<file path="src/rtl/hazard_pkg.sv">
// Shared types and constants for the pipeline hazard controller.
//   fwd_sel_t       : execute-stage forwarding mux select
//   mem_state_t     : data-memory miss sequencer state
//   RESULT_SRC_LOAD : ResultSrcE encoding of a load
package hazard_pkg;

  typedef enum logic [1:0] {
    FWD_RF = 2'b00,  // operand from register file
    FWD_W  = 2'b01,  // operand from writeback result
    FWD_M  = 2'b10   // operand from memory-stage ALU result
  } fwd_sel_t;

  typedef enum logic {
    RUN      = 1'b0,
    MEM_WAIT = 1'b1
  } mem_state_t;

  localparam logic [1:0] RESULT_SRC_LOAD = 2'b01;

endpackage

</file>
<file path="src/rtl/hazard_fwd_unit.sv">
// Execute-stage forwarding compare (pure combinational).
// Ports:
//   Rs1E, Rs2E            : source registers in execute
//   RdM, RdW              : destination registers in memory / writeback
//   RegWriteM, RegWriteW  : register write enables in memory / writeback
//   ForwardAE, ForwardBE  : operand A / B mux selects (00 RF, 10 M, 01 W)
module hazard_fwd_unit
  import hazard_pkg::*;
#(
  parameter int unsigned ADDR_WIDTH = 5
) (
  input  logic [ADDR_WIDTH-1:0] Rs1E,
  input  logic [ADDR_WIDTH-1:0] Rs2E,
  input  logic [ADDR_WIDTH-1:0] RdM,
  input  logic [ADDR_WIDTH-1:0] RdW,
  input  logic                  RegWriteM,
  input  logic                  RegWriteW,
  output logic [1:0]            ForwardAE,
  output logic [1:0]            ForwardBE
);

  // Memory stage holds the younger result, so it wins over writeback.
  // x0 is hard-wired zero and is never forwarded.
  function automatic fwd_sel_t fwd_pick(input logic [ADDR_WIDTH-1:0] rs);
    fwd_sel_t sel;
    sel = FWD_RF;
    if (rs != '0) begin
      if (RegWriteM && (RdM == rs)) begin
        sel = FWD_M;
      end else if (RegWriteW && (RdW == rs)) begin
        sel = FWD_W;
      end
    end
    return sel;
  endfunction

  always_comb begin
    ForwardAE = fwd_pick(Rs1E);
    ForwardBE = fwd_pick(Rs2E);
  end

endmodule

</file>
<file path="src/rtl/hazard_ctrl.sv">
// Central hazard and stall scheduler for the 5-stage core.
// Drives stage-register stall/flush controls and the execute forwarding muxes,
// and sequences data-memory miss stalls with a timeout watchdog.
// Ports:
//   clk, rst_n                    : clock, asynchronous active-low reset
//   Rs1D, Rs2D                    : decode source registers
//   Rs1E, Rs2E, RdE               : execute source / destination registers
//   RdM, RdW                      : memory / writeback destination registers
//   ResultSrcE                    : execute result select (01 = load)
//   RegWriteM, RegWriteW          : register write enables in M / W
//   PCSrcE                        : taken branch/jump resolved in execute
//   MemReqM, MemAckM              : memory-stage access request / completion
//   ForwardAE, ForwardBE          : forwarding selects
//   StallF/D/E/M                  : hold the stage register
//   FlushD/E/W                    : synchronous clear of the stage register
//   MemTimeoutErr                 : sticky miss-timeout flag
// Optional build macro HAZARD_PERF_CNT_EN adds saturating performance counters:
//   StallCycles, LoadUseCount, FlushCount (CNT_WIDTH bits each).
module hazard_ctrl
  import hazard_pkg::*;
#(
  parameter int unsigned ADDR_WIDTH  = 5,
  parameter int unsigned MEM_TIMEOUT = 64,
  parameter int unsigned CNT_WIDTH   = 32
) (
  input  logic                  clk,
  input  logic                  rst_n,
  input  logic [ADDR_WIDTH-1:0] Rs1D,
  input  logic [ADDR_WIDTH-1:0] Rs2D,
  input  logic [ADDR_WIDTH-1:0] Rs1E,
  input  logic [ADDR_WIDTH-1:0] Rs2E,
  input  logic [ADDR_WIDTH-1:0] RdE,
  input  logic [ADDR_WIDTH-1:0] RdM,
  input  logic [ADDR_WIDTH-1:0] RdW,
  input  logic [1:0]            ResultSrcE,
  input  logic                  RegWriteM,
  input  logic                  RegWriteW,
  input  logic                  PCSrcE,
  input  logic                  MemReqM,
  input  logic                  MemAckM,
  output logic [1:0]            ForwardAE,
  output logic [1:0]            ForwardBE,
  output logic                  StallF,
  output logic                  StallD,
  output logic                  StallE,
  output logic                  StallM,
  output logic                  FlushD,
  output logic                  FlushE,
  output logic                  FlushW,
`ifdef HAZARD_PERF_CNT_EN
  output logic [CNT_WIDTH-1:0]  StallCycles,
  output logic [CNT_WIDTH-1:0]  LoadUseCount,
  output logic [CNT_WIDTH-1:0]  FlushCount,
`endif
  output logic                  MemTimeoutErr
);

  localparam int unsigned WaitCntWidth = $clog2(MEM_TIMEOUT + 1);
  localparam logic [WaitCntWidth-1:0] WaitCntMax = WaitCntWidth'(MEM_TIMEOUT);

  // Elaboration-time parameter sanity checks.
  if (MEM_TIMEOUT < 2) begin : g_bad_timeout
    $error("hazard_ctrl: MEM_TIMEOUT must be >= 2");
  end
  if (CNT_WIDTH < 1) begin : g_bad_cnt_width
    $error("hazard_ctrl: CNT_WIDTH must be >= 1");
  end

  mem_state_t               state_q;
  logic [WaitCntWidth-1:0]  wait_cnt_q;
  logic                     err_q;

  logic       lw_stall;
  logic       mem_stall;
  logic [1:0] fwd_a;
  logic [1:0] fwd_b;

  hazard_fwd_unit #(
    .ADDR_WIDTH (ADDR_WIDTH)
  ) u_fwd (
    .Rs1E      (Rs1E),
    .Rs2E      (Rs2E),
    .RdM       (RdM),
    .RdW       (RdW),
    .RegWriteM (RegWriteM),
    .RegWriteW (RegWriteW),
    .ForwardAE (fwd_a),
    .ForwardBE (fwd_b)
  );

  always_comb begin
    lw_stall = (ResultSrcE == RESULT_SRC_LOAD) && (RdE != '0) &&
               ((RdE == Rs1D) || (RdE == Rs2D));
    // Mealy: the miss stall asserts in the same cycle the request misses and
    // drops in the same cycle the ack arrives.
    mem_stall = ((state_q == RUN) && MemReqM && !MemAckM) ||
                ((state_q == MEM_WAIT) && !MemAckM);
  end

  // While in reset the pipeline is held cleared, regardless of inputs.
  always_comb begin
    ForwardAE = FWD_RF;
    ForwardBE = FWD_RF;
    StallF    = 1'b0;
    StallD    = 1'b0;
    StallE    = 1'b0;
    StallM    = 1'b0;
    FlushD    = 1'b1;
    FlushE    = 1'b1;
    FlushW    = 1'b1;
    if (rst_n) begin
      ForwardAE = fwd_a;
      ForwardBE = fwd_b;
      if (mem_stall) begin
        // Whole pipe freezes; a pending redirect is re-evaluated after release.
        StallF = 1'b1;
        StallD = 1'b1;
        StallE = 1'b1;
        StallM = 1'b1;
        FlushD = 1'b0;
        FlushE = 1'b0;
        FlushW = 1'b1;
      end else begin
        StallF = lw_stall;
        StallD = lw_stall;
        FlushE = lw_stall | PCSrcE;
        FlushD = PCSrcE;
        FlushW = 1'b0;
      end
    end
  end

  assign MemTimeoutErr = err_q;

  // Miss sequencer with saturating wait counter and sticky timeout flag.
  always_ff @(posedge clk or negedge rst_n) begin
    if (!rst_n) begin
      state_q    <= RUN;
      wait_cnt_q <= '0;
      err_q      <= 1'b0;
    end else begin
      if ((state_q == MEM_WAIT) && (wait_cnt_q == WaitCntMax)) begin
        err_q <= 1'b1;
      end
      unique case (state_q)
        RUN: begin
          if (MemReqM && !MemAckM) begin
            state_q    <= MEM_WAIT;
            wait_cnt_q <= WaitCntWidth'(1);
          end
        end
        MEM_WAIT: begin
          if (MemAckM) begin
            state_q    <= RUN;
            wait_cnt_q <= '0;
          end else if (wait_cnt_q != WaitCntMax) begin
            wait_cnt_q <= wait_cnt_q + WaitCntWidth'(1);
          end
        end
        default: begin
          state_q    <= RUN;
          wait_cnt_q <= '0;
        end
      endcase
    end
  end

`ifdef HAZARD_PERF_CNT_EN
  logic [CNT_WIDTH-1:0] stall_cycles_q;
  logic [CNT_WIDTH-1:0] load_use_q;
  logic [CNT_WIDTH-1:0] flush_cnt_q;

  always_ff @(posedge clk or negedge rst_n) begin
    if (!rst_n) begin
      stall_cycles_q <= '0;
      load_use_q     <= '0;
      flush_cnt_q    <= '0;
    end else begin
      if (mem_stall && (stall_cycles_q != '1)) begin
        stall_cycles_q <= stall_cycles_q + CNT_WIDTH'(1);
      end
      if (lw_stall && !mem_stall && (load_use_q != '1)) begin
        load_use_q <= load_use_q + CNT_WIDTH'(1);
      end
      if (PCSrcE && !mem_stall && (flush_cnt_q != '1)) begin
        flush_cnt_q <= flush_cnt_q + CNT_WIDTH'(1);
      end
    end
  end

  assign StallCycles  = stall_cycles_q;
  assign LoadUseCount = load_use_q;
  assign FlushCount   = flush_cnt_q;
`endif

endmodule

</file>
<file path="config.mk">
export PLATFORM = asap7
export DESIGN_NAME = hazard_ctrl
export DESIGN_NICKNAME = d
export VERILOG_FILES = /design/src/rtl/hazard_pkg.sv /design/src/rtl/hazard_fwd_unit.sv /design/src/rtl/hazard_ctrl.sv
export SDC_FILE = /design/constraint.sdc
export NUM_CORES = 1
export LEC_CHECK = 0
export BUFFER_PORTS_ARGS = -buffer_cell BUFx2_ASAP7_75t_R
export CAP_MARGIN = 20
export CORE_MARGIN = 2.5
export CORE_UTILIZATION = 53
export CORNER = TC
export CTS_CLUSTER_SIZE = 14
export DETAILED_ROUTE_END_ITERATION = 10
export PLACE_DENSITY = 0.9
export SETUP_SLACK_MARGIN = 20.0
export SLEW_MARGIN = 20
export SYNTH_ARGS = -nofsm -noshare
export SYNTH_HDL_FRONTEND = slang
export SYNTH_SLANG_ARGS = --single-unit
export TNS_END_PERCENT = 100
</file>
<file path="constraint.sdc">
# times in ps, capacitances in fF
create_clock -name clk -period 590 [get_ports clk]
set_input_delay 29.5 -clock clk [delete_from_list [all_inputs] [get_ports clk]]
set_output_delay 29.5 -clock clk [all_outputs]
set_load 0.5 [all_outputs]
</file>
==> results of run 1 <==
stage by stage:
| stage | cell area [um^2] | utilization, % |
|---|---|---|
| 3_5_place_dp | 21.4 | 76.4 |
| 5_1_grt | 21.7 | 77.7 |
| 4_1_cts | 21.7 | 77.7 |
| 6_report | 21.7 | 77.7 |
| 2_1_floorplan | 16.5 | - |
| 3_3_place_gp | 21.4 | 76.4 |
sequential cells by signal, indices dropped and copies added (netlist names):
signal,flops
wait_cnt_q,7
MemTimeoutErr,1
state_q,1
cells by family (layout without fill, tap and decap cells):
logic type             count (synthesis)  in the layout  share of synthesized area (%)
AND/OR/NAND/NOR                       36             36                           24.6
XOR/XNOR                              30             30                           29.7
AO/OA/AOI/OAI                         25             25                           19.1
buffers and inverters                 15             72                           5.31
flip-flops                             9              9                           21.1
other                                  1              9                          0.270
synthesized netlist by cell type, types with 3 or more instances:
library cell  count  area, um^2
OR3x1             5       0.437
OAI21x1           5       0.583
OR4x1             4       0.408
OR5x1             3       0.350
DFFASRHQNx1       9        3.41
NAND2x1           3       0.262
OA21x2            5       0.510
XNOR2x2          13        2.08
INVx1            10       0.437
AO21x1            8       0.700
AND4x1            4       0.408
XOR2x2           17        2.73
NOR2x1            4       0.350
metal layers:
layer | vias to the layer above | wire length [um]
M5 | 0 | 52
M4 | 30 | 73
M1 | 530 | -
M7 | - | 0
M3 | 97 | 186
M2 | 654 | 123
M6 | 0 | 0
report_power, final:
part / switching [mW] / internal (mW) / total, mW
logic: 0.0114 / 0.0174 / 0.0288
registers: 0.00193 / 0.0128 / 0.0147
clock network: 0.00625 / 0.00685 / 0.0131
cell type report:
type | count | area, um^2 | area share [%]
well taps | 38 | 1.11 | 5.10
inverters | 12 | 0.569 | 2.62
multi-input cells | 91 | 11.9 | 54.7
flip-flops and latches | 9 | 3.41 | 15.7
tie cells | 9 | 0.394 | 1.81
clock buffers | 4 | 0.292 | 1.34
repair buffers | 56 | 4.08 | 18.8
path summary, 6_finish.rpt:
path | from | end | slack [ps] | depth (start not counted)
min reg2reg | wait_cnt_q[5]$_DFFE_PN0P_ | wait_cnt_q[5]$_DFFE_PN0P_ | 66 | 1
max reg2reg | state_q$_DFF_PN0_ | wait_cnt_q[5]$_DFFE_PN0P_ | 352 | 4
min in group clk | MemAckM | wait_cnt_q[0]$_DFFE_PN0P_ | 25 | 3
min | rst_n | wait_cnt_q[1]$_DFFE_PN0P_ | 8 | 2
max | state_q$_DFF_PN0_ | StallF | 304 | 5
max in group asynchronous | rst_n | wait_cnt_q[5]$_DFFE_PN0P_ | 560 | 2
worst max-delay path, stage by stage (launching register included):
cell         delay [ps]
DFFASRHQNx1          96
AO21x1               49
INVx2                14
AND2x4               21
AO21x1               17
BUFx2                19
cells in the final DEF (no fill, tap or decap), drive strengths merged, types with 4 or more instances in the layout:
cell type   n
NOR2        4
TIEHI       9
XOR2       17
BUF        60
DFFASRHQN   9
OR3         5
INV        12
AND4        6
OAI21       5
XNOR2      13
AO21        8
OA21        5
OR4         4
==> summary.md, run 1 <==
| Metric | Value |
|---|---|
| Max VDD drop | `0.00161 V` |
| DP HPWL | `403 um` |
| Buffer count from post-CTS setup fixing | `0` |
| Die area | `111 um^2` |
| FMAX | `3490 MHz` |
| Routing usage on M4 | `4.03%` |
| Seq/Total Area, Yosys | `21.1%` |
| Post-Layout Cell Count | `219` |
| Worst Hold Class | `in -> async` |
| CTS Buf Count | `3` |
| WHS | `8.12 ps` |
| Worst-skew pair later-pin latency | `39 ps` |
| Routed Antenna Nets | `0` |
| Hold Fails Final Rpt | `0` |
| Place WS | `349 ps` |
| Ratio of cells with drive above 1 in the final layout | `59.7%` |
| Cts hold-fix bufs | `1` |
| 1st-iter DRT viols | `10` |
| Die X | `10.5 um` |
| Total clock sinks | `9` |
| Cell variety after synth | `32` |
| Die height | `10.5 um` |
| Crit path kind | `reg -> out` |
| Initial Util | `57.9%` |
| Pwr/cell area | `2610 nW/um^2` |
| Period utilisation layout | `48.5%` |
| Worst Setup End Kind | `primary output` |
| M2 Usage GRT | `7.30%` |
| ANT cells | `0` |
| Vias in the first global route | `1372` |
| Critical path required time | `561 ps` |
| Max-slew violations | `0` |
| Warnings, synthesis | `1` |
| GR M3 Demand/Resource | `9.05%` |
| Setup TNS | `0 ps` |
| Worst slew margin | `71.0%` |
| Rows | `19` |
| CP Max Fanout | `10` |
| Avg Cell Area, Syn | `0.140 um^2` |
| Via count | `1311` |
| WL final | `435 um` |
| Remaining Overflow, GRT | `0` |
| CTS H-tree depth | `1` |
| DRC | `0` |
| Routed len/inst | `1.99 um` |
| Actual slew at the worst max-slew pin | `92.9 ps` |
| Nets | `226` |
| Area grow syn2layout | `34.2%` |
| Max Cap Viol | `0` |
| Pin count of the biggest net entering global routing | `16` |
| RSZ-0062 raised after global routing | `no` |
| CTS clk-pin slew, worst paths | `18 ps` |
| CTS tree | `built` |
| First-pass GRT wire length | `685 um` |
| Synthesized area | `16.2 um^2` |
| CP startpoint kind | `register` |
| Grt peak-use layer | `M3` |
| Via density | `5.99` |
| Tmin final | `286 ps` |
| Fill cells | `125` |
| Ys async rst share | `100%` |
| Status | `finished clean` |
| PnR Total Power | `0.0566 mW` |
| Post-route setup slack | `304 ps` |
| Cts repair resizes | `0` |
| Final Skew | `2.25 ps` |
| Mapped Cells | `116` |
| Num ports | `56` |
| Pre-antenna DRT Iters | `4` |
| RD Place Congestion | `0.501` |
| Clock root cell | `BUFx2` |
| Synth Register Bits | `9` |
| Final setup fails | `0` |
| Dpl cells | `214` |
| IO buf count | `55` |
| Placeable Area | `28.0 um^2` |
| CP arrival | `257 ps` |
| Prevailing post-synth register cell | `DFFASRHQNx1` |
| P_leak | `15.6 nW` |
| Gr usage total | `4.87%` |
| Max clock buf depth | `2` |
Note: power is estimated with default switching activity, not from simulation.
==> inputs of run 2 (changes only) <==
Settings changed: ABC_AREA set to 1, CORE_UTILIZATION 53 to 50, PLACE_DENSITY 0.9 to 0.85.
Clock period 590 ps to 300 ps, I/O delays scaled along.
==> summary.md, run 2 <==
| Metric | Value |
|---|---|
| FMAX | `3890 MHz` |
| First-pass GRT wire length | `669 um` |
| Top reg by flops | `wait_cnt_q` |
| DR WL M4 | `84 um` |
| WL M3 | `181 um` |
| Die area | `118 um^2` |
| Placeable Area | `33.1 um^2` |
| Buffer count from post-CTS setup fixing | `0` |
| Commonest cells after routing, fill and taps aside | `61 x BUFx2, 16 x XNOR2x2, 14 x XOR2x2` |
| Prevailing post-synth register cell | `DFFASRHQNx1` |
| CP Max Fanout | `5` |
| Commonest non-fill, non-tap cell in the layout | `BUFx2` |
| Final Cell Area | `23.0 um^2` |
| Ys async rst share | `100%` |
| Final Skew | `2.65 ps` |
| CP startpoint kind | `register` |
| RSZ-0062 raised after global routing | `no` |
| Final setup fails | `0` |
| IO buf count | `55` |
| Seq/Total Area, Yosys | `19.7%` |
| Mapped Cells | `133` |
| List of most frequent post-synthesis cells | `16 x XNOR2x2, 14 x XOR2x2, 13 x INVx1` |
| Remaining Overflow, GRT | `0` |
| Max Cap Viol | `0` |
| FF+latch area | `3.41 um^2` |
| Slowest-stage cell, CP | `DFFASRHQNx1` |
| CP max stage delay | `76 ps` |
| Routed len/inst | `1.78 um` |
| Crit path kind | `reg -> out` |
| 1st-iter DRT viols | `7` |
| CTS tree | `built` |
| CTS clk-pin slew, worst paths | `17 ps` |
| Avg Cell Area, Syn | `0.130 um^2` |
| WL final | `428 um` |
| Cts hold-fix bufs | `2` |
| Pwr/cell area | `5040 nW/um^2` |
| Multi-input gate area | `12.7 um^2` |
| Vias in the first global route | `1409` |
| Place WS | `79.3 ps` |
| DR top layer | `M5` |
| Worst-skew pair later-pin latency | `39 ps` |
| Ratio of cells with drive above 1 in the final layout | `56.6%` |
| Leading area contributor after synthesis | `DFFASRHQNx1` |
| Hold Fails Final Rpt | `0` |
| Pin count of the biggest net entering global routing | `10` |
| Status | `finished clean` |
| CTS H-tree depth | `1` |
| Fill cells | `170` |
| Top delay family on crit path | `flip-flops` |
| Synth area leaders | `DFFASRHQNx1 20%, XNOR2x2 15%, XOR2x2 13%, OAI21x1 6.7%, NAND2x1 4.5%` |
| Pre-antenna DRT Iters | `4` |
| Worst path cell trace | `NOR2x2 > AO21x1 > INVx1 > AOI21x1 > BUFx2` |
| DP HPWL | `401 um` |
| CP arrival | `242 ps` |
| Largest register FFs | `7` |
| Via density | `5.48` |
| Crit path buffers/inverters | `2` |
| Critical path required time | `285 ps` |
| Worst slew margin | `81.7%` |
| DRC | `0` |
| Most frequent cell after synthesis | `XNOR2x2` |
| Setup TNS | `0 ps` |
| Area grow syn2layout | `33.0%` |
| Max clock buf depth | `2` |
| ANT cells | `0` |
| Die X | `10.9 um` |
| M2 wire length | `113 um` |
| Cell variety after synth | `29` |
| Post-route setup slack | `42.9 ps` |
| Placement Cell Area | `22.6 um^2` |
| Cts repair resizes | `0` |
| Die height | `10.9 um` |
| Routed Antenna Nets | `0` |
| Warnings, synthesis | `1` |
| Max VDD drop | `0.00484 V` |
| Synth Register Bits | `9` |
| Worst Setup End Kind | `primary output` |
| Clock root cell | `BUFx2` |
| Worst Hold Class | `in -> reg` |
| Tmin final | `257 ps` |
| Gr usage total | `4.44%` |
| Period utilisation layout | `85.7%` |
| Total clock sinks | `9` |
| Nets | `243` |
| Rows | `21` |
| Actual slew at the worst max-slew pin | `58.7 ps` |
| P_leak | `17.4 nW` |
| Synthesized area | `17.3 um^2` |
| Num ports | `56` |
| Initial Util | `52.3%` |
| CTS Buf Count | `3` |
| Area fraction of the dominant cell type after synthesis | `19.7%` |
| Max-slew violations | `0` |
| Via count | `1315` |
| RD Place Congestion | `0.499` |
## run 2: cell types whose count changed after synthesis, moves of 4 or more
cell,before,now
AND4x1,4,0
NAND2x1,3,9
OR4x1,4,0
AO21x1,8,4
OAI21x1,5,10
NOR2x1,4,8
## run 2: worst paths after layout
path	startpoint	end	slack, ps	cells past startpoint
max	state_q$_DFF_PN0_	StallD	43	5
min	MemReqM	state_q$_DFF_PN0_	4	2
max reg2reg	wait_cnt_q[1]$_DFFE_PN0P_	wait_cnt_q[0]$_DFFE_PN0P_	79	6
min reg2reg	MemTimeoutErr$_DFFE_PN0P_	MemTimeoutErr$_DFFE_PN0P_	55	1
max in group asynchronous	rst_n	wait_cnt_q[0]$_DFFE_PN0P_	259	3
min in group asynchronous	rst_n	wait_cnt_q[5]$_DFFE_PN0P_	21	3
## run 2: power by group
group,leakage (nW),internal [mW],switching [mW]
Sequential,1.36,0.0254,0.00320
Clock,0.273,0.0135,0.0120
Combinational,15.7,0.0355,0.0266
Total,17.4,0.0743,0.0418
## run 2: through the flow
stage / hold slack (ps) / cells / power, mW / util [%]
CTS: 2.49 / 240 / 0.117 / 69.6
global placement: 23.9 / 234 / 0.0901 / 68.3
detailed placement: 24.6 / 234 / 0.0911 / 68.3
floorplan: -6.16 / 141 / 0.0722 / -
global route: 1.24 / 240 / 0.121 / 69.6
finish: 3.87 / 240 / 0.116 / 69.6
## run 2: kinds of logic (layout without fill, tap and decap cells)
family	after synthesis	in the layout	share of synthesized area, %
XOR/XNOR	31	31	28.8
AO/OA/AOI/OAI	23	23	14.7
buffers and inverters	21	78	6.82
flip-flops	9	9	19.7
other	1	9	0.253
AND/OR/NAND/NOR	48	48	29.7
## run 2: final cells by class
| class | count | share of cell area (%) |
|---|---|---|
| Sequential cell | 9 | 14.8 |
| Multi-Input combinational cell | 102 | 55.0 |
| Tap cell | 42 | 5.32 |
| Tie cell | 9 | 1.71 |
| Clock buffer | 4 | 1.27 |
| Timing Repair Buffer | 57 | 18.0 |
| Inverter | 17 | 3.80 |
## run 2: layer usage
metal / vias to the layer above / GRT usage (%)
M7: - / 0
M6: 0 / 0
M5: 0 / 3.82
M4: 31 / 4.65
M3: 75 / 8.10
M2: 667 / 5.78
M1: 542 / -
## run 2: worst register-to-register path: stages (launching register included)
cell,delay [ps]
DFFASRHQNx1,74
AND2x4,29
AND2x4,20
NAND2x2,11
OAI21x1,25
INVx4,20
OA21x2,25
